This design was run with modified .lib files in place of the original ASAP7 PDK's. Gate delays, capacitances and power were changed (see the excerpt below), so these are not the results of the original ASAP7. The PDK's .lef, .gds and wire RC files are unchanged.

`src/rtl/dac_pkg.sv`:
```
// rtl/dac_pkg.sv - shared state encoding and default widths for the DAC playback path
package dac_pkg;

  typedef enum logic [1:0] {
    ST_IDLE      = 2'd0,
    ST_ISSUE     = 2'd1,
    ST_WAIT_TICK = 2'd2
  } dac_state_e;

  localparam int DAC_SRAM_AW          = 18;
  localparam int DAC_PERIOD_W         = 16;
  localparam int DAC_COUNT_W          = 16;
  localparam int DAC_WORDS_PER_UPDATE = 2;

endpackage

```
`src/rtl/dac_period_timer.sv`:
```
// rtl/dac_period_timer.sv - update tick source; DAC_EXT_TRIG_EN swaps the down-counter for a trigger edge detector
module dac_period_timer #(
  parameter int PERIOD_WIDTH = 16
) (
  input  logic                    clk_i,
  input  logic                    rst_n_i,
  input  logic                    load_i,
  input  logic                    en_i,
  input  logic [PERIOD_WIDTH-1:0] reload_i,
`ifdef DAC_EXT_TRIG_EN
  input  logic                    trig_i,
`endif
  output logic                    tick_o
);

`ifdef DAC_EXT_TRIG_EN
  // [0] metastable stage, [1] synchronised level, [2] previous level
  logic [2:0] sync_q;
  logic       unused_cfg;

  assign unused_cfg = ^{load_i, reload_i};

  always_ff @(posedge clk_i or negedge rst_n_i) begin
    if (!rst_n_i) sync_q <= '0;
    else          sync_q <= {sync_q[1:0], trig_i};
  end

  assign tick_o = en_i && sync_q[1] && !sync_q[2];
`else
  logic [PERIOD_WIDTH-1:0] cnt_q, cnt_d, rld_q, rld_d;

  always_comb begin
    cnt_d = cnt_q;
    rld_d = rld_q;
    if (load_i) begin
      cnt_d = reload_i;
      rld_d = reload_i;
    end else if (en_i) begin
      cnt_d = (cnt_q == '0) ? rld_q : cnt_q - PERIOD_WIDTH'(1);
    end
  end

  always_ff @(posedge clk_i or negedge rst_n_i) begin
    if (!rst_n_i) begin
      cnt_q <= '0;
      rld_q <= '0;
    end else begin
      cnt_q <= cnt_d;
      rld_q <= rld_d;
    end
  end

  assign tick_o = en_i && (cnt_q == '0);
`endif

endmodule

```
`src/rtl/dac_playback_sched.sv`:
```
// rtl/dac_playback_sched.sv - periodic DAC update request scheduler; DAC_EXT_TRIG_EN adds trig_i
module dac_playback_sched
  import dac_pkg::*;
#(
  parameter int SRAM_ADDRESS_WIDTH = DAC_SRAM_AW,
  parameter int PERIOD_WIDTH       = DAC_PERIOD_W,
  parameter int COUNT_WIDTH        = DAC_COUNT_W,
  parameter int WORDS_PER_UPDATE   = DAC_WORDS_PER_UPDATE
) (
  input  logic                          wb_clk_i,
  input  logic                          wb_rst_n_i,
  input  logic                          cfg_start_i,
  input  logic                          cfg_stop_i,
  input  logic [SRAM_ADDRESS_WIDTH-1:0] cfg_base_i,
  input  logic [COUNT_WIDTH-1:0]        cfg_count_i,
  input  logic [PERIOD_WIDTH-1:0]       cfg_period_i,
  input  logic                          cfg_loop_i,
`ifdef DAC_EXT_TRIG_EN
  input  logic                          trig_i,
`endif
  output logic                          upd_cyc_o,
  output logic                          upd_stb_o,
  output logic [SRAM_ADDRESS_WIDTH-1:0] upd_adr_o,
  input  logic                          upd_ack_i,
  output logic                          busy_o,
  output logic                          done_o,
  output logic                          underrun_o,
  output logic [COUNT_WIDTH-1:0]        upd_index_o
);

  dac_state_e                    state_q, state_d;
  logic [SRAM_ADDRESS_WIDTH-1:0] base_q, base_d, adr_q, adr_d;
  logic [COUNT_WIDTH-1:0]        count_q, count_d, idx_q, idx_d;
  logic                          loop_q, loop_d, pend_q, pend_d, stop_q, stop_d;
  logic                          und_q, und_d, done_q, done_d;
  logic                          accept, tick, last;
  logic [PERIOD_WIDTH-1:0]       reload;

  assign accept = (state_q == ST_IDLE) && cfg_start_i && !cfg_stop_i;
  assign reload = (cfg_period_i == '0) ? '0 : cfg_period_i - PERIOD_WIDTH'(1);
  assign last   = (idx_q == count_q - COUNT_WIDTH'(1));

  dac_period_timer #(.PERIOD_WIDTH(PERIOD_WIDTH)) u_timer (
    .clk_i    (wb_clk_i),
    .rst_n_i  (wb_rst_n_i),
    .load_i   (accept),
    .en_i     (state_q != ST_IDLE),
    .reload_i (reload),
`ifdef DAC_EXT_TRIG_EN
    .trig_i   (trig_i),
`endif
    .tick_o   (tick)
  );

  always_comb begin
    state_d = state_q;
    base_d  = base_q;
    count_d = count_q;
    loop_d  = loop_q;
    idx_d   = idx_q;
    adr_d   = adr_q;
    pend_d  = pend_q;
    stop_d  = stop_q;
    und_d   = und_q;
    done_d  = 1'b0;
    case (state_q)
      ST_IDLE: begin
        if (accept) begin
          base_d  = cfg_base_i;
          count_d = cfg_count_i;
          loop_d  = cfg_loop_i;
          idx_d   = '0;
          adr_d   = cfg_base_i;
          pend_d  = 1'b0;
          stop_d  = 1'b0;
          und_d   = 1'b0;
          if (cfg_count_i != '0) state_d = ST_ISSUE;
          else                   done_d  = 1'b1;
        end
      end
      ST_ISSUE: begin
        // A tick in the ack cycle still counts as overlapping the in-flight update
        if (tick)       und_d  = 1'b1;
        if (cfg_stop_i) stop_d = 1'b1;
        if (upd_ack_i) begin
          pend_d = 1'b0;
          if (last && loop_q) begin
            idx_d = '0;
            adr_d = base_q;
          end else begin
            idx_d = idx_q + COUNT_WIDTH'(1);
            adr_d = adr_q + SRAM_ADDRESS_WIDTH'(WORDS_PER_UPDATE);
          end
          if (stop_q || cfg_stop_i || (last && !loop_q)) begin
            state_d = ST_IDLE;
            done_d  = 1'b1;
          end else if (pend_q || tick) begin
            state_d = ST_ISSUE;
          end else begin
            state_d = ST_WAIT_TICK;
          end
        end else if (tick) begin
          pend_d = 1'b1;
        end
      end
      ST_WAIT_TICK: begin
        if (cfg_stop_i) begin
          state_d = ST_IDLE;
          done_d  = 1'b1;
        end else if (tick) begin
          state_d = ST_ISSUE;
        end
      end
      default: state_d = ST_IDLE;
    endcase
  end

  always_ff @(posedge wb_clk_i or negedge wb_rst_n_i) begin
    if (!wb_rst_n_i) begin
      state_q <= ST_IDLE;
      base_q  <= '0;
      count_q <= '0;
      loop_q  <= 1'b0;
      idx_q   <= '0;
      adr_q   <= '0;
      pend_q  <= 1'b0;
      stop_q  <= 1'b0;
      und_q   <= 1'b0;
      done_q  <= 1'b0;
    end else begin
      state_q <= state_d;
      base_q  <= base_d;
      count_q <= count_d;
      loop_q  <= loop_d;
      idx_q   <= idx_d;
      adr_q   <= adr_d;
      pend_q  <= pend_d;
      stop_q  <= stop_d;
      und_q   <= und_d;
      done_q  <= done_d;
    end
  end

  assign upd_cyc_o   = (state_q == ST_ISSUE);
  assign upd_stb_o   = upd_cyc_o;
  assign upd_adr_o   = adr_q;
  assign busy_o      = (state_q != ST_IDLE);
  assign done_o      = done_q;
  assign underrun_o  = und_q;
  assign upd_index_o = idx_q;

endmodule

```
`config.mk`:
```
export PLATFORM = asap7
export DESIGN_NAME = dac_playback_sched
export DESIGN_NICKNAME = d
export VERILOG_FILES = /design/src/rtl/dac_pkg.sv /design/src/rtl/dac_period_timer.sv /design/src/rtl/dac_playback_sched.sv
export SDC_FILE = /design/constraint.sdc
export NUM_CORES = 1
export LEC_CHECK = 0
export BC_NLDM_LIB_FILES = /design/modified/asap7sc7p5t_AO_RVT_FF_nldm_211120.lib /design/modified/asap7sc7p5t_INVBUF_RVT_FF_nldm_220122.lib /design/modified/asap7sc7p5t_OA_RVT_FF_nldm_211120.lib /design/modified/asap7sc7p5t_SIMPLE_RVT_FF_nldm_211120.lib /design/modified/asap7sc7p5t_SEQ_RVT_FF_nldm_220123.lib
export BUFFER_PORTS_ARGS = -buffer_cell BUFx2_ASAP7_75t_R
export CAP_MARGIN = 20
export CORE_UTILIZATION = 53
export CORNER = BC
export CTS_CLUSTER_DIAMETER = 10
export DETAILED_ROUTE_END_ITERATION = 8
export PLACE_DENSITY = 0.78
export REMOVE_ABC_BUFFERS = 1
export SLEW_MARGIN = 20
export SYNTH_ARGS = -nofsm -noshare
export SYNTH_HDL_FRONTEND = slang
export SYNTH_SLANG_ARGS = --single-unit
```
`constraint.sdc`:
```
# times in ps, capacitances in fF
create_clock -name wb_clk_i -period 250 [get_ports wb_clk_i]
set_clock_uncertainty 20 [all_clocks]
set_input_delay 37.5 -clock wb_clk_i [delete_from_list [all_inputs] [get_ports wb_clk_i]]
set_output_delay 37.5 -clock wb_clk_i [all_outputs]
set_load 1 [all_outputs]
```
`asap7_excerpts/config.mk`:
```
# Excerpt of asap7/config.mk
# The design's config.mk overrides what is set with ?=.
export DONT_USE_CELLS          = *x1p*_ASAP7* *xp*_ASAP7*
export DONT_USE_CELLS          += SDF* ICG*
export PLACE_DENSITY ?= 0.60
export MIN_ROUTING_LAYER       ?= M2
export MIN_CLK_ROUTING_LAYER   ?= M4
export MAX_ROUTING_LAYER       ?= M7
```
`asap7_excerpts/tech.lef`:
```
# Excerpt of asap7/lef/asap7_tech_1x_201209.lef
LAYER M2
  TYPE ROUTING ;
  DIRECTION HORIZONTAL ;
  WIDTH 0.018 ;
  PITCH 0.045 0.036 ;
END M2
LAYER M3
  TYPE ROUTING ;
  DIRECTION VERTICAL ;
  PITCH 0.036 ;
  WIDTH 0.018 ;
END M3
LAYER M4
  TYPE ROUTING ;
  DIRECTION HORIZONTAL ;
  PITCH 0.048 ;
  WIDTH 0.024 ;
END M4
LAYER M5
  TYPE ROUTING ;
  DIRECTION VERTICAL ;
  PITCH 0.048 ;
  WIDTH 0.024 ;
END M5
LAYER M6
  TYPE ROUTING ;
  DIRECTION HORIZONTAL ;
  PITCH 0.064 ;
  WIDTH 0.032 ;
END M6
LAYER M7
  TYPE ROUTING ;
  DIRECTION VERTICAL ;
  PITCH 0.064 ;
  WIDTH 0.032 ;
  TYPE ROUTING ;
  DIRECTION VERTICAL ;
END M7
# Excerpt of asap7/lef/asap7sc7p5t_28_R_1x_220121a.lef
SITE asap7sc7p5t
  CLASS CORE ;
  SIZE 0.054 BY 0.270 ;
END asap7sc7p5t
```
`asap7_excerpts/setRC.tcl`:
```
# Excerpt of asap7/setRC.tcl
# Resistance in kohm and capacitance in fF, per um of wire. Final timing uses extracted values instead.
set_layer_rc -layer M2 -resistance 4.62311E-02 -capacitance 1.84542E-01
set_layer_rc -layer M3 -resistance 3.63251E-02 -capacitance 1.53955E-01
set_layer_rc -layer M4 -resistance 2.03083E-02 -capacitance 1.89434E-01
set_layer_rc -layer M5 -resistance 1.93005E-02 -capacitance 1.71593E-01
set_layer_rc -layer M6 -resistance 1.18619E-02 -capacitance 1.76146E-01
set_layer_rc -layer M7 -resistance 1.25311E-02 -capacitance 1.47030E-01
set_wire_rc -signal -resistance 3.23151E-02 -capacitance 1.73323E-01
set_wire_rc -clock -resistance 5.13971E-02 -capacitance 1.44549E-01
```
`asap7_excerpts/modified/cells.lib`:
```
/* modified .lib (not the original values) */
/* Excerpt of the modified library that the flow read. Cells: for some kinds of gate, the type with
   the most total area after synthesis of the first run. Some cells of the worst setup path after
   synthesis of the first run are included. Some of that path's arcs have their delay table, with
   only the index points near the path's slews and loads. Where several tables fit an arc's edges,
   the slowest sets its delay; tables that set no delay on this path are left out. Further tables
   are examples, with their first few index points only. Units and nominal conditions, the same in
   each file, are given once. Other cells, attributes and tables are omitted. */
/* /design/modified/asap7sc7p5t_AO_RVT_FF_nldm_211120.lib (modified) */
library (asap7sc7p5t_AO_RVT_FF_nldm_211120) {
  delay_model : table_lookup;
  capacitive_load_unit (1,ff);
  leakage_power_unit : "1pW";
  time_unit : "1ps";
  voltage_unit : "1V";
  input_threshold_pct_fall : 50;
  input_threshold_pct_rise : 50;
  nom_voltage : 0.77;
  output_threshold_pct_fall : 50;
  output_threshold_pct_rise : 50;
  slew_lower_threshold_pct_fall : 10;
  slew_lower_threshold_pct_rise : 10;
  slew_upper_threshold_pct_fall : 90;
  slew_upper_threshold_pct_rise : 90;
  lu_table_template (delay_template_7x7_x1) {
    variable_1 : input_net_transition;
    variable_2 : total_output_net_capacitance;
  }
  power_lut_template (power_template_7x7_x1) {
    variable_1 : input_transition_time;
    variable_2 : total_output_net_capacitance;
  }
  cell (AO21x1_ASAP7_75t_R) {
    area : 0.08748;
    leakage_power () {
      value : 62.3315;
    }
    pin (Y) {
      direction : output;
      function : "(A1 * A2) + (B)";
      internal_power () {
        related_pin : "B";
        when : "(!A1 * !A2)";
        rise_power (power_template_7x7_x1) {
          index_1 ("5, 10, 20");
          index_2 ("0.72, 1.44");
          values ( \
            "0.173143, 0.181288", \
            "0.164829, 0.171532", \
            "0.159961, 0.166037" \
          );
        }
      }
    }
    pin (A1) {
      direction : input;
      capacitance : 0.917612;
    }
    pin (A2) {
      direction : input;
      capacitance : 0.938576;
    }
    pin (B) {
      direction : input;
      capacitance : 0.939005;
    }
  }
  cell (AOI22x1_ASAP7_75t_R) {
    area : 0.1458;
    pin (Y) {
      direction : output;
      function : "(!A1 * !B1) + (!A1 * !B2) + (!A2 * !B1) + (!A2 * !B2)";
      timing () {
        related_pin : "A2";
        timing_sense : negative_unate;
        timing_type : combinational;
        when : "(A1 * !B1 * B2)";
        cell_rise (delay_template_7x7_x1) {
          index_1 ("10, 20");
          index_2 ("0.72, 1.44, 2.88");
          values ( \
            "5.80789, 6.89781, 9.13355", \
            "7.26544, 8.6468, 10.9873" \
          );
        }
      }
    }
    pin (A1) {
      direction : input;
      capacitance : 1.77439;
    }
    pin (A2) {
      direction : input;
      capacitance : 1.97574;
    }
    pin (B1) {
      direction : input;
      capacitance : 1.63272;
    }
    pin (B2) {
      direction : input;
      capacitance : 1.84787;
    }
  }
}
/* /design/modified/asap7sc7p5t_INVBUF_RVT_FF_nldm_220122.lib (modified) */
library (asap7sc7p5t_INVBUF_RVT_FF_nldm_211120) {
  lu_table_template (delay_template_7x7_x1) {
    variable_1 : input_net_transition;
    variable_2 : total_output_net_capacitance;
  }
  cell (BUFx2_ASAP7_75t_R) {
    area : 0.0729;
    leakage_power () {
      value : 61.7548;
    }
    pin (Y) {
      direction : output;
      function : "A";
    }
    pin (A) {
      direction : input;
      capacitance : 0.813629;
    }
  }
  cell (BUFx3_ASAP7_75t_R) {
    area : 0.08748;
    pin (Y) {
      direction : output;
      function : "A";
      timing () {
        related_pin : "A";
        timing_sense : positive_unate;
        timing_type : combinational;
        cell_fall (delay_template_7x7_x1) {
          index_1 ("10, 20");
          index_2 ("2.88, 5.76, 11.52");
          values ( \
            "12.1666, 14.3072, 18.0989", \
            "14.6002, 16.7448, 20.5466" \
          );
        }
      }
    }
    pin (A) {
      direction : input;
      capacitance : 0.977853;
    }
  }
  cell (INVx1_ASAP7_75t_R) {
    area : 0.04374;
    leakage_power () {
      value : 24.7883;
    }
    pin (Y) {
      direction : output;
      function : "!A";
      timing () {
        related_pin : "A";
        timing_sense : negative_unate;
        timing_type : combinational;
        cell_rise (delay_template_7x7_x1) {
          index_1 ("5, 10");
          index_2 ("0.72, 1.44, 2.88");
          values ( \
            "4.16993, 5.75549, 8.86027", \
            "5.35659, 7.10565, 10.1964" \
          );
        }
      }
    }
    pin (A) {
      direction : input;
      capacitance : 0.752088;
    }
  }
}
/* /design/modified/asap7sc7p5t_OA_RVT_FF_nldm_211120.lib (modified) */
library (asap7sc7p5t_OA_RVT_FF_nldm_211120) {
  lu_table_template (delay_template_7x7_x1) {
    variable_1 : input_net_transition;
    variable_2 : total_output_net_capacitance;
  }
  power_lut_template (power_template_7x7_x1) {
    variable_1 : input_transition_time;
    variable_2 : total_output_net_capacitance;
  }
  cell (OAI21x1_ASAP7_75t_R) {
    area : 0.11664;
    leakage_power () {
      value : 57.692;
    }
    pin (Y) {
      direction : output;
      function : "(!A1 * !A2) + (!B)";
      timing () {
        related_pin : "A1";
        timing_sense : negative_unate;
        timing_type : combinational;
        cell_rise (delay_template_7x7_x1) {
          index_1 ("5, 10");
          index_2 ("0.72, 1.44, 2.88");
          values ( \
            "5.10815, 6.39183, 8.87549", \
            "6.11678, 7.38032, 9.87158" \
          );
        }
      }
      internal_power () {
        related_pin : "B";
        when : "(!A1 * A2)";
        rise_power (power_template_7x7_x1) {
          index_1 ("5, 10, 20");
          index_2 ("0.72, 1.44, 2.88");
          values ( \
            "0.457298, 0.46614, 0.478438", \
            "0.446704, 0.45204, 0.463314", \
            "0.44683, 0.45088, 0.455099" \
          );
        }
      }
    }
    pin (A1) {
      direction : input;
      capacitance : 1.84642;
    }
    pin (A2) {
      direction : input;
      capacitance : 1.60759;
    }
    pin (B) {
      direction : input;
      capacitance : 2.05455;
    }
  }
}
/* /design/modified/asap7sc7p5t_SIMPLE_RVT_FF_nldm_211120.lib (modified) */
library (asap7sc7p5t_SIMPLE_RVT_FF_nldm_250407) {
  lu_table_template (delay_template_7x7) {
    variable_1 : input_net_transition;
    variable_2 : total_output_net_capacitance;
  }
  cell (AND3x1_ASAP7_75t_R) {
    area : 0.08748;
    cell_leakage_power : 41.9135;
    leakage_power () {
      value : 41.9135;
    }
    pin (Y) {
      direction : output;
      function : "(A * B * C)";
    }
    pin (A) {
      direction : input;
      capacitance : 0.77092;
    }
    pin (B) {
      direction : input;
      capacitance : 0.722687;
    }
    pin (C) {
      direction : input;
      capacitance : 0.761592;
    }
  }
  cell (AND5x1_ASAP7_75t_R) {
    area : 0.11664;
    pin (Y) {
      direction : output;
      function : "(A * B * C * D * E)";
      timing () {
        related_pin : "D";
        timing_sense : positive_unate;
        timing_type : combinational;
        cell_rise (delay_template_7x7) {
          index_1 ("20, 40");
          index_2 ("5.76, 11.52");
          values ( \
            "34.2051, 46.2988", \
            "35.8158, 47.9505" \
          );
        }
      }
    }
    pin (A) {
      direction : input;
      capacitance : 0.667622;
    }
    pin (B) {
      direction : input;
      capacitance : 0.614826;
    }
    pin (C) {
      direction : input;
      capacitance : 0.613159;
    }
    pin (D) {
      direction : input;
      capacitance : 0.612779;
    }
    pin (E) {
      direction : input;
      capacitance : 0.661278;
    }
  }
  cell (NAND2x1_ASAP7_75t_R) {
    area : 0.08748;
    cell_leakage_power : 46.0044;
    leakage_power () {
      value : 46.0044;
    }
    pin (Y) {
      direction : output;
      function : "(!A) + (!B)";
      timing () {
        related_pin : "A";
        timing_sense : negative_unate;
        timing_type : combinational;
        cell_rise (delay_template_7x7) {
          index_1 ("5, 10");
          index_2 ("0.72, 1.44, 2.88");
          values ( \
            "6.4366, 8.09848, 11.3289", \
            "7.797, 9.46881, 12.7212" \
          );
        }
      }
    }
    pin (A) {
      direction : input;
      capacitance : 1.17609;
    }
    pin (B) {
      direction : input;
      capacitance : 1.1778;
    }
  }
  cell (NOR2x1_ASAP7_75t_R) {
    area : 0.08748;
    cell_leakage_power : 26.6063;
    leakage_power () {
      value : 26.6063;
    }
    pin (Y) {
      direction : output;
      function : "(!A * !B)";
      timing () {
        related_pin : "A";
        timing_sense : negative_unate;
        timing_type : combinational;
        cell_rise (delay_template_7x7) {
          index_1 ("5, 10, 20");
          index_2 ("0.72, 1.44");
          values ( \
            "7.13901, 9.12662", \
            "8.42133, 10.4724", \
            "10.0734, 12.5188" \
          );
        }
      }
    }
    pin (A) {
      direction : input;
      capacitance : 1.56879;
    }
    pin (B) {
      direction : input;
      capacitance : 1.59003;
    }
  }
  cell (OR2x2_ASAP7_75t_R) {
    area : 0.08748;
    pin (Y) {
      direction : output;
      function : "(A) + (B)";
      timing () {
        related_pin : "B";
        timing_sense : positive_unate;
        timing_type : combinational;
        cell_fall (delay_template_7x7) {
          index_1 ("10, 20, 40");
          index_2 ("1.44, 2.88, 5.76");
          values ( \
            "18.9558, 21.579, 25.9656", \
            "22.197, 24.8056, 29.2022", \
            "27.1307, 29.8344, 34.3117" \
          );
        }
      }
    }
    pin (A) {
      direction : input;
      capacitance : 0.643013;
    }
    pin (B) {
      direction : input;
      capacitance : 0.640687;
    }
  }
  cell (OR4x1_ASAP7_75t_R) {
    area : 0.10206;
    cell_leakage_power : 25.2673;
    leakage_power () {
      value : 25.2673;
    }
    pin (Y) {
      direction : output;
      function : "(A) + (B) + (C) + (D)";
    }
    pin (A) {
      direction : input;
      capacitance : 0.735762;
    }
    pin (B) {
      direction : input;
      capacitance : 0.687282;
    }
    pin (C) {
      direction : input;
      capacitance : 0.685814;
    }
    pin (D) {
      direction : input;
      capacitance : 0.706096;
    }
  }
  cell (TIEHIx1_ASAP7_75t_R) {
    area : 0.04374;
    cell_leakage_power : 0.67458;
    leakage_power () {
      value : 0.67458;
    }
    pin (H) {
      direction : output;
      function : "1";
    }
  }
  cell (XNOR2x2_ASAP7_75t_R) {
    area : 0.16038;
    cell_leakage_power : 69.4643;
    leakage_power () {
      value : 69.4643;
    }
    pin (Y) {
      direction : output;
      function : "(A * B) + (!A * !B)";
      timing () {
        related_pin : "B";
        timing_sense : non_unate;
        timing_type : combinational;
        cell_rise (delay_template_7x7) {
          index_1 ("10, 20, 40");
          index_2 ("1.44, 2.88, 5.76");
          values ( \
            "20.6606, 22.8134, 26.6769", \
            "23.1632, 25.3146, 29.1811", \
            "26.5848, 28.7385, 32.6069" \
          );
        }
      }
    }
    pin (A) {
      direction : input;
      capacitance : 1.17964;
    }
    pin (B) {
      direction : input;
      capacitance : 1.10563;
    }
  }
}
/* /design/modified/asap7sc7p5t_SEQ_RVT_FF_nldm_220123.lib (modified) */
library (asap7sc7p5t_SEQ_RVT_FF_nldm_220123) {
  lu_table_template (delay_template_7x7) {
    variable_1 : input_net_transition;
    variable_2 : total_output_net_capacitance;
  }
  power_lut_template (passive_power_template_7x1) {
    variable_1 : input_transition_time;
  }
  cell (DFFASRHQNx1_ASAP7_75t_R) {
    area : 0.37908;
    leakage_power () {
      value : 120.123;
    }
    pin (QN) {
      direction : output;
      function : "IQN";
      timing () {
        related_pin : "CLK";
        timing_sense : non_unate;
        timing_type : rising_edge;
        cell_rise (delay_template_7x7) {
          index_1 ("5, 10");
          index_2 ("5.76, 11.52");
          values ( \
            "41.4277, 53.6103", \
            "42.557, 54.767" \
          );
        }
      }
    }
    pin (CLK) {
      direction : input;
      capacitance : 0.523278;
      internal_power () {
        when : "(!D * !RESETN * !SETN * !QN)";
        rise_power (passive_power_template_7x1) {
          index_1 ("5, 10");
          values ( \
            "0.36126, 0.356033" \
          );
        }
      }
    }
    pin (D) {
      direction : input;
      capacitance : 0.648366;
    }
    pin (RESETN) {
      direction : input;
      capacitance : 0.835025;
    }
    pin (SETN) {
      direction : input;
      capacitance : 1.21104;
    }
    ff (IQN,IQNN) {
      clear : "!SETN";
      clocked_on : "CLK";
      next_state : "!D";
      preset : "!RESETN";
    }
  }
}
```
(results with the modified .lib)
# Cells and area after synthesis of the first run, for the excerpt's cell types
[synth_cells_by_type]
columns = ["cell", "n", "total_area_um2"]
rows = [
  ["DFFASRHQNx1", 107, 40.562],
  ["AO21x1", 84, 7.348],
  ["OAI21x1", 35, 4.082],
  ["XNOR2x2", 24, 3.849],
  ["NAND2x1", 42, 3.674],
  ["AND3x1", 39, 3.412],
  ["INVx1", 77, 3.368],
  ["BUFx2", 31, 2.260],
  ["OR4x1", 20, 2.041],
  ["NOR2x1", 20, 1.750],
  ["OR2x2", 16, 1.400],
  ["AND5x1", 3, 0.350],
  ["AOI22x1", 1, 0.146],
  ["BUFx3", 1, 0.087],
  ["TIEHIx1", 1, 0.044],
  ["types not in the excerpt (26)", 192, 22.686],
  ["all cells", 693, 97.059],
]

# Slew, load and delay along the worst setup path after synthesis of the first run
# No wires, ideal clock.
[synth_launch]
path_type = "reg-to-reg"
launch_clk_at_ps = 0.0
[synth_arcs]
columns = ["cell", "arc", "edges", "in_slew_ps", "load_cap_fF", "cell_delay_ps", "t_out_ps"]
rows = [
  ["DFFASRHQNx1", "CLK to QN", "rise to rise", 0.0, 6.65, 42.2, 42.2],
  ["AND5x2", "D to Y", "rise to rise", 36.1, 8.32, 33.7, 75.8],
  ["AND5x1", "D to Y", "rise to rise", 24.7, 5.06, 33.1, 109.0],
  ["XNOR2x2", "B to Y", "rise to rise", 28.3, 2.27, 25.8, 134.8],
  ["AOI221x1", "B1 to Y", "rise to fall", 11.1, 1.37, 8.7, 143.5],
  ["OR3x2", "B to Y", "fall to fall", 15.5, 5.70, 36.1, 179.6],
  ["OR2x2", "B to Y", "fall to fall", 22.4, 4.16, 27.4, 207.0],
  ["AO21x1", "A2 to Y", "fall to fall", 15.9, 5.60, 17.1, 224.0],
  ["BUFx3", "A to Y", "fall to fall", 17.9, 8.33, 17.9, 241.9],
  ["AOI22x1", "A2 to Y", "fall to rise", 13.4, 0.65, 6.2, 248.1],
]
[synth_capture]
arrival_time_ps = 248.1
required_ps = 219.0
path_slack_ps = -29.1

(results with the modified .lib)
==> flow_summary.toml, run 1 <==
[global_routing]
grt_pass1_vias = 7397
grt_pass1_wl_mm = 3.54
grt_overflow_total = 0
track_usage_pct = 11.1
grt_max_degree = 53

[clocking]
path_clk_slew_ps = 21
cts.sink_count = 107
cts_made_buffers = 9
cts_tree = "done"
clk_latency_ps = 43
clockBufferDepth = 2
cts_root_buf = "BUFx4"
htreeDepth = 3

[synthesis]
synth.avg_cell_area_um2 = 0.140
synthCells = 693
synth_seq_cells = 107
synth_most_common_cell = "DFFASRHQNx1"
async_flop_share_pct = 100
yosys.area.top_type = "DFFASRHQNx1"
synth_area_um2 = 97.1
synth_top_area_share_pct = 41.8
yosysSeqAreaShare_pct = 41.8
yosys_warnings = 1
ys_types = 41
ys.flop_type = "DFFASRHQNx1"
ys_top_cells_by_count = "DFFASRHQNx1, AO21x1, INVx1, NAND2x1, AND3x1"
synthTopCellsByArea = "DFFASRHQNx1, AO21x1, OAI21x1, XNOR2x2, NAND2x1"

[setup_path]
path_delay_family = "simple AND/OR/NAND/NOR gates"
cp_slowest_cell = "DFFASRHQNx1"
slowest_delay_ps = 46
cp-start-kind = "register"
crit_chain = "NAND2x2 -> OR3x2 -> AO21x1 -> OR3x2 -> OR4x1 -> OR5x1 -> XNOR2x1 -> AND2x2"
critPathArrivalTime_ps = 266
endpoint_kind = "register"
worstSetupPathType = "reg2reg"
cp_num_buf_inv = 0
crit_fanout = 6
reg2reg_depth = 8
crit_cells = 8
critical_path.most_common_cell = "OR3x2"
worstPathRequired_ps = 263

[final_layout]
area_growth_syn_to_layout_pct = 29.7
n_fill_cell = 957
nets = 1100
instances_no_fill = 1147
drive_above_1_share_pct = 40.9
num_antenna_cells = 0
ff_latch_area_um2 = 40.6
design_area_um2 = 126
multi_input_area_um2 = 51.0

[place]
placed_cell_area_um2 = 118
dp_hpwl_mm = 1.59
placed_cells = 1048
gp_congestion = 0.590
port_buffers = 94
pre_cts_slack_ps = -28.2

[power_and_ir_drop]
cellLeakagePower_nw = 44.2
vdd_ir_drop_max_v = 0.00940
power_density_nw_per_um2 = 33200
power_mw = 4.18

[timing]
worstMarginPinSlew_ps = 88.0
final_hold_viol_count = 0
fin_crit_ps = 253
finalSetupViolations = 7
min_period_over_period_pct = 101
fmax_mhz = 3950
rsz0062_at_grt = "yes"
slew_headroom_pct = 72.5
whs_ps = 0.320
drv_slew = 0
layout_setup_ws_ps = -3.12

[floorplan]
row_count = 49
io-pin-count = 95
start_util_pct = 54.3
dieArea_um2 = 241
core_area_um2 = 179
die_y_um = 15.5
die_w_um = 15.5

[route]
drc = 0
first_pass_iters = 4
via_per_inst = 6.91
dr_total_vias = 7924
ant_nets = 0
wl_per_cell_um = 1.91
drt_iter0_drc = 204
wl_mm = 2.19

[outcome]
outcome = "finished, violations left"
violations = "setup timing"

[run]
cap_violations = 0

[min_path]
min_path_type = "in2reg"
hold_path_depth = 4
layer usage:
layer / GRT usage (%) / routed length, um / up-vias
M7: 0 / 0 / -
M6: 0 / 0 / 0
M5: 2.52 / 50 / 0
M4: 2.09 / 261 / 54
M3: 23.3 / 1120 / 553
M2: 26.0 / 760 / 4295
M1: - / - / 3022
where the power goes:
group	switching [mW]	internal, mW	total, mW	leakage (nW)
combinational	1.09	1.33	2.42	35.6
sequential	0.298	1.08	1.37	7.71
clock	0.229	0.162	0.391	0.860
cell families after synthesis:
family	Yosys count	synth area share, %
other cells	1	0.0451
xor+xnor	35	5.81
compound gates	211	23.8
buf+inv	111	6.16
flops	107	41.8
simple gates	228	22.4
tightest hold or removal path: stages:
cell and delay (ps):
BUFx2 8, BUFx2 10, BUFx3 13, OAI22x1 5
metrics by stage:
step	TNS, ps	util (%)
after floorplan	-13468	-
after global placement	-535	65.8
after detailed placement	-553	65.8
after CTS	-0.628	69.9
after global routing	-75.2	70.5
final	-11.1	70.5
flip-flops by register name, summed over array words and instances, names as in the netlist:
| signal | flops |
|---|---|
| base_q | 18 |
| count_q | 16 |
| done_o | 1 |
| loop_q | 1 |
| pend_q | 1 |
| state_q | 2 |
| stop_q | 1 |
| u_timer.cnt_q | 16 |
| u_timer.rld_q | 16 |
| underrun_o | 1 |
| upd_adr_o | 18 |
| upd_index_o | 16 |
layout make-up:
| cell class | instances | share of cell area, % |
|---|---|---|
| clock inverters | 3 | 0.174 |
| tie cells | 107 | 3.72 |
| repair buffers | 268 | 17.4 |
| multi-input cells | 474 | 40.5 |
| inverters | 77 | 2.67 |
| clock buffers | 13 | 1.10 |
| well taps | 98 | 2.27 |
| flip-flops and latches | 107 | 32.2 |
cells in the final DEF, fill, tap and decap left out, types with 34 or more instances in the layout:
cell type / n
BUFx2: 168
DFFASRHQNx1: 107
TIEHIx1: 107
BUFx3: 84
AO21x1: 83
INVx1: 78
NAND2x1: 42
AND3x1: 38
OAI21x1: 35
AND2x2: 34
repair_timing:
| item | in CTS | in global routing |
|---|---|---|
| endpoints found under the hold margin | 73 | 2 |
| gates cloned | 0 | 2 |
| setup endpoints to repair | 22 | 20 |
| setup buffers | 5 | 2 |
| pin swaps | 15 | 10 |
| gates resized for setup | 2 | 10 |
| hold buffers | 72 | 2 |
worst paths after layout:
path | startpoint | end | slack (ps)
worst max-delay path | state_q[0]$_DFFE_PN0P_ | upd_index_o[15]$_DFFE_PN0P_ | -3
worst min-delay path | cfg_period_i[0] | u_timer.rld_q[0]$_DFFE_PN0P_ | 0.3
worst max register to register | state_q[0]$_DFFE_PN0P_ | upd_index_o[15]$_DFFE_PN0P_ | -3
worst min register to register | base_q[17]$_DFFE_PN0P_ | base_q[17]$_DFFE_PN0P_ | 9
max in group asynchronous | wb_rst_n_i | count_q[13]$_DFFE_PN0P_ | 180
min in group asynchronous | wb_rst_n_i | u_timer.cnt_q[12]$_DFFE_PN0P_ | 1
No activity file was read; power rests on OpenSTA's default activity.
==> run 2, diff against run 1 <==
- CELL_PAD_IN_SITES_DETAIL_PLACEMENT: default -> 1
- CELL_PAD_IN_SITES_GLOBAL_PLACEMENT: default -> 2
- CORE_UTILIZATION: 53 -> 36
- PLACE_DENSITY: 0.78 -> default
- PLACE_DENSITY_LB_ADDON: default -> 0.1
(results with the modified .lib)
==> run 2 against run 1 <==
Compared with the run above: the flow still finishes with violations (setup timing); core utilization down 22 points; clock power is 7.7% higher; global-route usage is 1.7 points lower; critical endpoint unchanged.
==> flow_summary.toml, run 2 (synthesis results as in run 1) <==
[global_routing]
grt_pass1_vias = 8074
grt_overflow_total = 0
grt_max_degree = 53
track_usage_pct = 9.40
grt_pass1_wl_mm = 4.15

[setup_path]
endpoint_kind = "register"
crit_chain = "AND5x2 -> AND3x2 -> OR4x1 -> AND4x1 -> OR5x2 -> OR2x2 -> AO21x2 -> BUFx6f -> AND2x2"
r2r_start = "count_q[3]$_DFFE_PN0P_"
setup.worst_path.start = "count_q[3]$_DFFE_PN0P_"
crit_fanout = 8
critPathCapture = "upd_index_o[15]$_DFFE_PN0P_"
reg2reg_depth = 9
rrSetupSlack_ps = -7
slowest_delay_ps = 46
r2r_end = "upd_index_o[15]$_DFFE_PN0P_"
cp_slowest_cell = "OR5x2"
critPathArrivalTime_ps = 275
worstPathRequired_ps = 268
worstSetupPathType = "reg2reg"
cp-start-kind = "register"

[timing]
fin_crit_ps = 257
fmax_mhz = 3890
slew_headroom_pct = 59.4
finalSetupViolations = 30
drv_slew = 0
min_period_over_period_pct = 103
final_hold_viol_count = 0
rsz0062_at_grt = "yes"
worstMarginPinSlew_ps = 130
whs_ps = 1.32
layout_setup_ws_ps = -6.98

[clocking]
cts_tree = "done"
cts_root_buf = "BUFx4"
cts.sink_count = 107
path_clk_slew_ps = 19
clk_latency_ps = 43
clockBufferDepth = 2
cts_made_buffers = 9
htreeDepth = 3

[route]
drc = 0
via_per_inst = 6.80
m3WireLength_mm = 1.37
wl_mm = 2.65
drt_iter0_drc = 131
wl_per_cell_um = 2.22
wl_m2_mm = 1.10
first_pass_iters = 4
dr_total_vias = 8110
ant_nets = 0
m4RoutedLength_um = 120

[floorplan]
row_count = 60
core_area_um2 = 265
dieArea_um2 = 339
io-pin-count = 95
die_w_um = 18.4
start_util_pct = 36.6
die_y_um = 18.4

[power_and_ir_drop]
power_density_nw_per_um2 = 33500
vdd_ir_drop_max_v = 0.0104
cellLeakagePower_nw = 45.3

[place]
pre_cts_slack_ps = -17.5
dp_hpwl_mm = 1.90
gp_congestion = 0.557
port_buffers = 94
placed_cell_area_um2 = 119

[final_layout]
multi_input_area_um2 = 51.2
n_fill_cell = 1817
most-common-layout-cells = "BUFx2, DFFASRHQNx1, TIEHIx1, BUFx3, AO21x1"
area_growth_syn_to_layout_pct = 32.6
design_area_um2 = 129
final_common_cell = "BUFx2"
nets = 1123
num_antenna_cells = 0
drive_above_1_share_pct = 42.4
ff_latch_area_um2 = 40.6

[min_path]
min_path_type = "in2reg"

[outcome]
outcome = "finished, violations left"
violations = "setup timing"

[run]
cap_violations = 0
-- run 2: area by class of cell --
type	instances	area share, %
clock inverter	1	0.0680
timing repair buffer	290	18.4
multi-input combinational	475	39.8
sequential	107	31.5
tie	107	3.64
inverter	77	2.62
clock buffer	15	1.26
tap	120	2.72
-- run 2: critical path, delay by kind of cell, from the launching register on --
family | cells | cell delay, ps
compound gates | 1 | 13
buf+inv | 1 | 12
flops | 1 | 41
simple gates | 7 | 162
-- run 2: routing by layer --
metal	up-vias	part of all wire, %	global-route usage (%)
M5	0	2.3	2.17
M1	3071	-	-
M7	-	0	0
M4	63	4.5	1.35
M6	0	0	0
M3	321	52	20.5
M2	4655	41	21.6
-- run 2: timing repair --
item | CTS | global route
setup buffers | 4 | 4
pin swaps | 11 | 9
setup endpoints to repair | 32 | 32
resized for setup | 8 | 5
gates cloned | 2 | 2
hold endpoints to repair | 77 | 0
hold buffers | 88 | 0
-- run 2: how the worst min path moves through the flow --
stage,startpoint,endpoint,slack (ps),depth (start not counted)
after floorplan,wb_rst_n_i,base_q[0]$_DFFE_PN0P_,5,0
after global routing,cfg_period_i[0],u_timer.rld_q[0]$_DFFE_PN0P_,0.1,4
after CTS,cfg_base_i[5],base_q[5]$_DFFE_PN0P_,0.02,4
after global placement,upd_adr_o[0]$_DFFE_PN0P_,upd_adr_o[0]$_DFFE_PN0P_,9,1
after detailed placement,base_q[16]$_DFFE_PN0P_,base_q[16]$_DFFE_PN0P_,9,1
final,cfg_period_i[0],u_timer.rld_q[0]$_DFFE_PN0P_,1,4
-- run 2: through the flow --
stage	setup TNS [ps]	util [%]	std cells	total power [mW]
2_1_floorplan	-13468	-	765	3.23
3_3_place_gp	-306	44.9	1077	3.76
3_5_place_dp	-429	44.9	1077	3.80
4_1_cts	-20.1	48.2	1186	4.31
5_1_grt	-262	48.5	1192	4.43
6_report	-154	48.5	1192	4.31
-- run 2: power breakdown --
part	internal [mW]	switching, mW
combinational	1.38	1.14
clock	0.184	0.237
sequential	1.08	0.291
==> run 3, diff against run 2 <==
- SKIP_LAST_GASP: default -> 1
(results with the modified .lib)
==> run 3 against run 2 <==
Compared with the run above: power hardly changed; critical path depth unchanged; cell count did not move; sequential share of layout area unchanged; the run still ends with setup timing unresolved.
==> flow_summary.toml, run 3 (synthesis results as in run 1) <==
[timing]
whs_ps = 1.32
slew_headroom_pct = 59.4
fmax_mhz = 3880
min_period_over_period_pct = 103
layout_setup_ws_ps = -8.02
final_hold_viol_count = 0
fin_crit_ps = 258
finalSetupViolations = 30
rsz0062_at_grt = "yes"
drv_slew = 0
worstMarginPinSlew_ps = 130

[min_path]
min_path_type = "in2reg"

[clocking]
cts_made_buffers = 9
htreeDepth = 3
clk_latency_ps = 43
cts.sink_count = 107
path_clk_slew_ps = 19
cts_root_buf = "BUFx4"
clockBufferDepth = 2
cts_tree = "done"

[setup_path]
endpoint_kind = "register"
cp_slowest_cell = "OR5x2"
cp_num_buf_inv = 1
slowest_delay_ps = 46
worstSetupPathType = "reg2reg"
worstPathRequired_ps = 269
rrSetupSlack_ps = -8
cp-start-kind = "register"
critPathArrivalTime_ps = 277
path_delay_family = "simple AND/OR/NAND/NOR gates"
crit_fanout = 8
crit_chain = "AND5x2 -> AND3x2 -> OR4x1 -> AND4x1 -> OR5x2 -> BUFx5 -> OA211x2 -> AO21x1 -> OA222x2"

[global_routing]
grt_overflow_total = 0
grt_pass1_wl_mm = 4.15
grt_max_degree = 53
busiest_layer = "M2"
grt_use_m3_pct = 20.5
track_usage_pct = 9.40
m2_usage_pct = 21.5
use_m4_pct = 1.35
grt_pass1_vias = 8075

[power_and_ir_drop]
power_frac_seq_pct = 31.7
power_mw = 4.31
clockPowerShare_pct = 9.8
intPower_mw = 2.64
switching_share_pct = 38.8
comb_power_share_pct = 58.5
power_density_nw_per_um2 = 33500
vdd_ir_drop_max_v = 0.0104
cellLeakagePower_nw = 45.3
power_switching_mw = 1.67

[place]
dp_hpwl_mm = 1.90
gp_congestion = 0.557
port_buffers = 94
placed_cells = 1077
pre_cts_slack_ps = -17.5

[floorplan]
die_y_um = 18.4
start_util_pct = 36.6
dieArea_um2 = 339
core_area_um2 = 265
io-pin-count = 95
row_count = 60
die_w_um = 18.4

[final_layout]
num_antenna_cells = 0
drive_above_1_share_pct = 42.4
most-common-layout-cells = "BUFx2, DFFASRHQNx1, TIEHIx1, BUFx3, AO21x1"
instances_no_fill = 1192
nets = 1123
postLayoutCoreUtil_pct = 48.5
final_common_cell = "BUFx2"
area_growth_syn_to_layout_pct = 32.6

[route]
drc = 0
first_pass_iters = 4
wl_mm = 2.65
dr_total_vias = 8120
ant_nets = 0
drt_iter0_drc = 130
via_per_inst = 6.81
wl_per_cell_um = 2.22

[outcome]
violations = "setup timing"
outcome = "finished, violations left"

[run]
cap_violations = 0
==> run 3: cell counts in the layout (fill, tap and decap cells not counted) <==
No cell type changed its count.
==> run 3: power by group through the flow <==
stage	sequential (mW)	clock [mW]	combinational (mW)
after floorplan	1.44	0	1.79
after global placement	1.37	0	2.39
after detailed placement	1.38	0	2.42
after CTS	1.37	0.424	2.52
after global routing	1.38	0.439	2.61
final	1.37	0.421	2.52
==> run 3: area by class of cell <==
type                       instances  area, um^2
tie                              107        4.68
timing repair buffer             290        23.6
clock inverter                     1      0.0875
tap                              120        3.50
fill                            1817         136
sequential                       107        40.6
clock buffer                      15        1.62
inverter                          77        3.37
multi-input combinational        475        51.2
==> run 3: what timing repair did <==
action / in CTS / in global routing
setup buffers: 4 / 4
hold endpoints to repair: 77 / 0
pin swaps: 11 / 9
cloned: 2 / 2
resized for setup: 8 / 5
hold buffers: 88 / 0
setup endpoints to repair: 32 / 32
==> run 3: metrics by stage <==
stage / instance area, um^2 / setup TNS, ps
finish: 129 / -158
floorplan: 99.1 / -13468
detailed placement: 119 / -429
global placement: 119 / -306
global route: 129 / -262
CTS: 128 / -20.1
==> run 3: metal layers <==
layer	routed length, um	share of wire [%]
M2	1100	42
M3	1370	52
M4	118	4.5
M5	61	2.3
M6	0	0
M7	0	0
==> run 3: final timing paths <==
kind,from,end,depth (start not counted)
min in group asynchronous,wb_rst_n_i,u_timer.cnt_q[3]$_DFFE_PN0P_,4
hold / removal,cfg_period_i[0],u_timer.rld_q[0]$_DFFE_PN0P_,4
max in group asynchronous,wb_rst_n_i,count_q[0]$_DFFE_PN0P_,5
setup reg to reg,count_q[3]$_DFFE_PN0P_,upd_adr_o[5]$_DFFE_PN0P_,9
hold reg to reg,base_q[16]$_DFFE_PN0P_,base_q[16]$_DFFE_PN0P_,1
setup / recovery,count_q[3]$_DFFE_PN0P_,upd_adr_o[5]$_DFFE_PN0P_,9
==> run 3: worst min-delay path, stage by stage <==
cell	delay, ps
BUFx2	8
BUFx2	10
BUFx3	13
OAI22x1	5
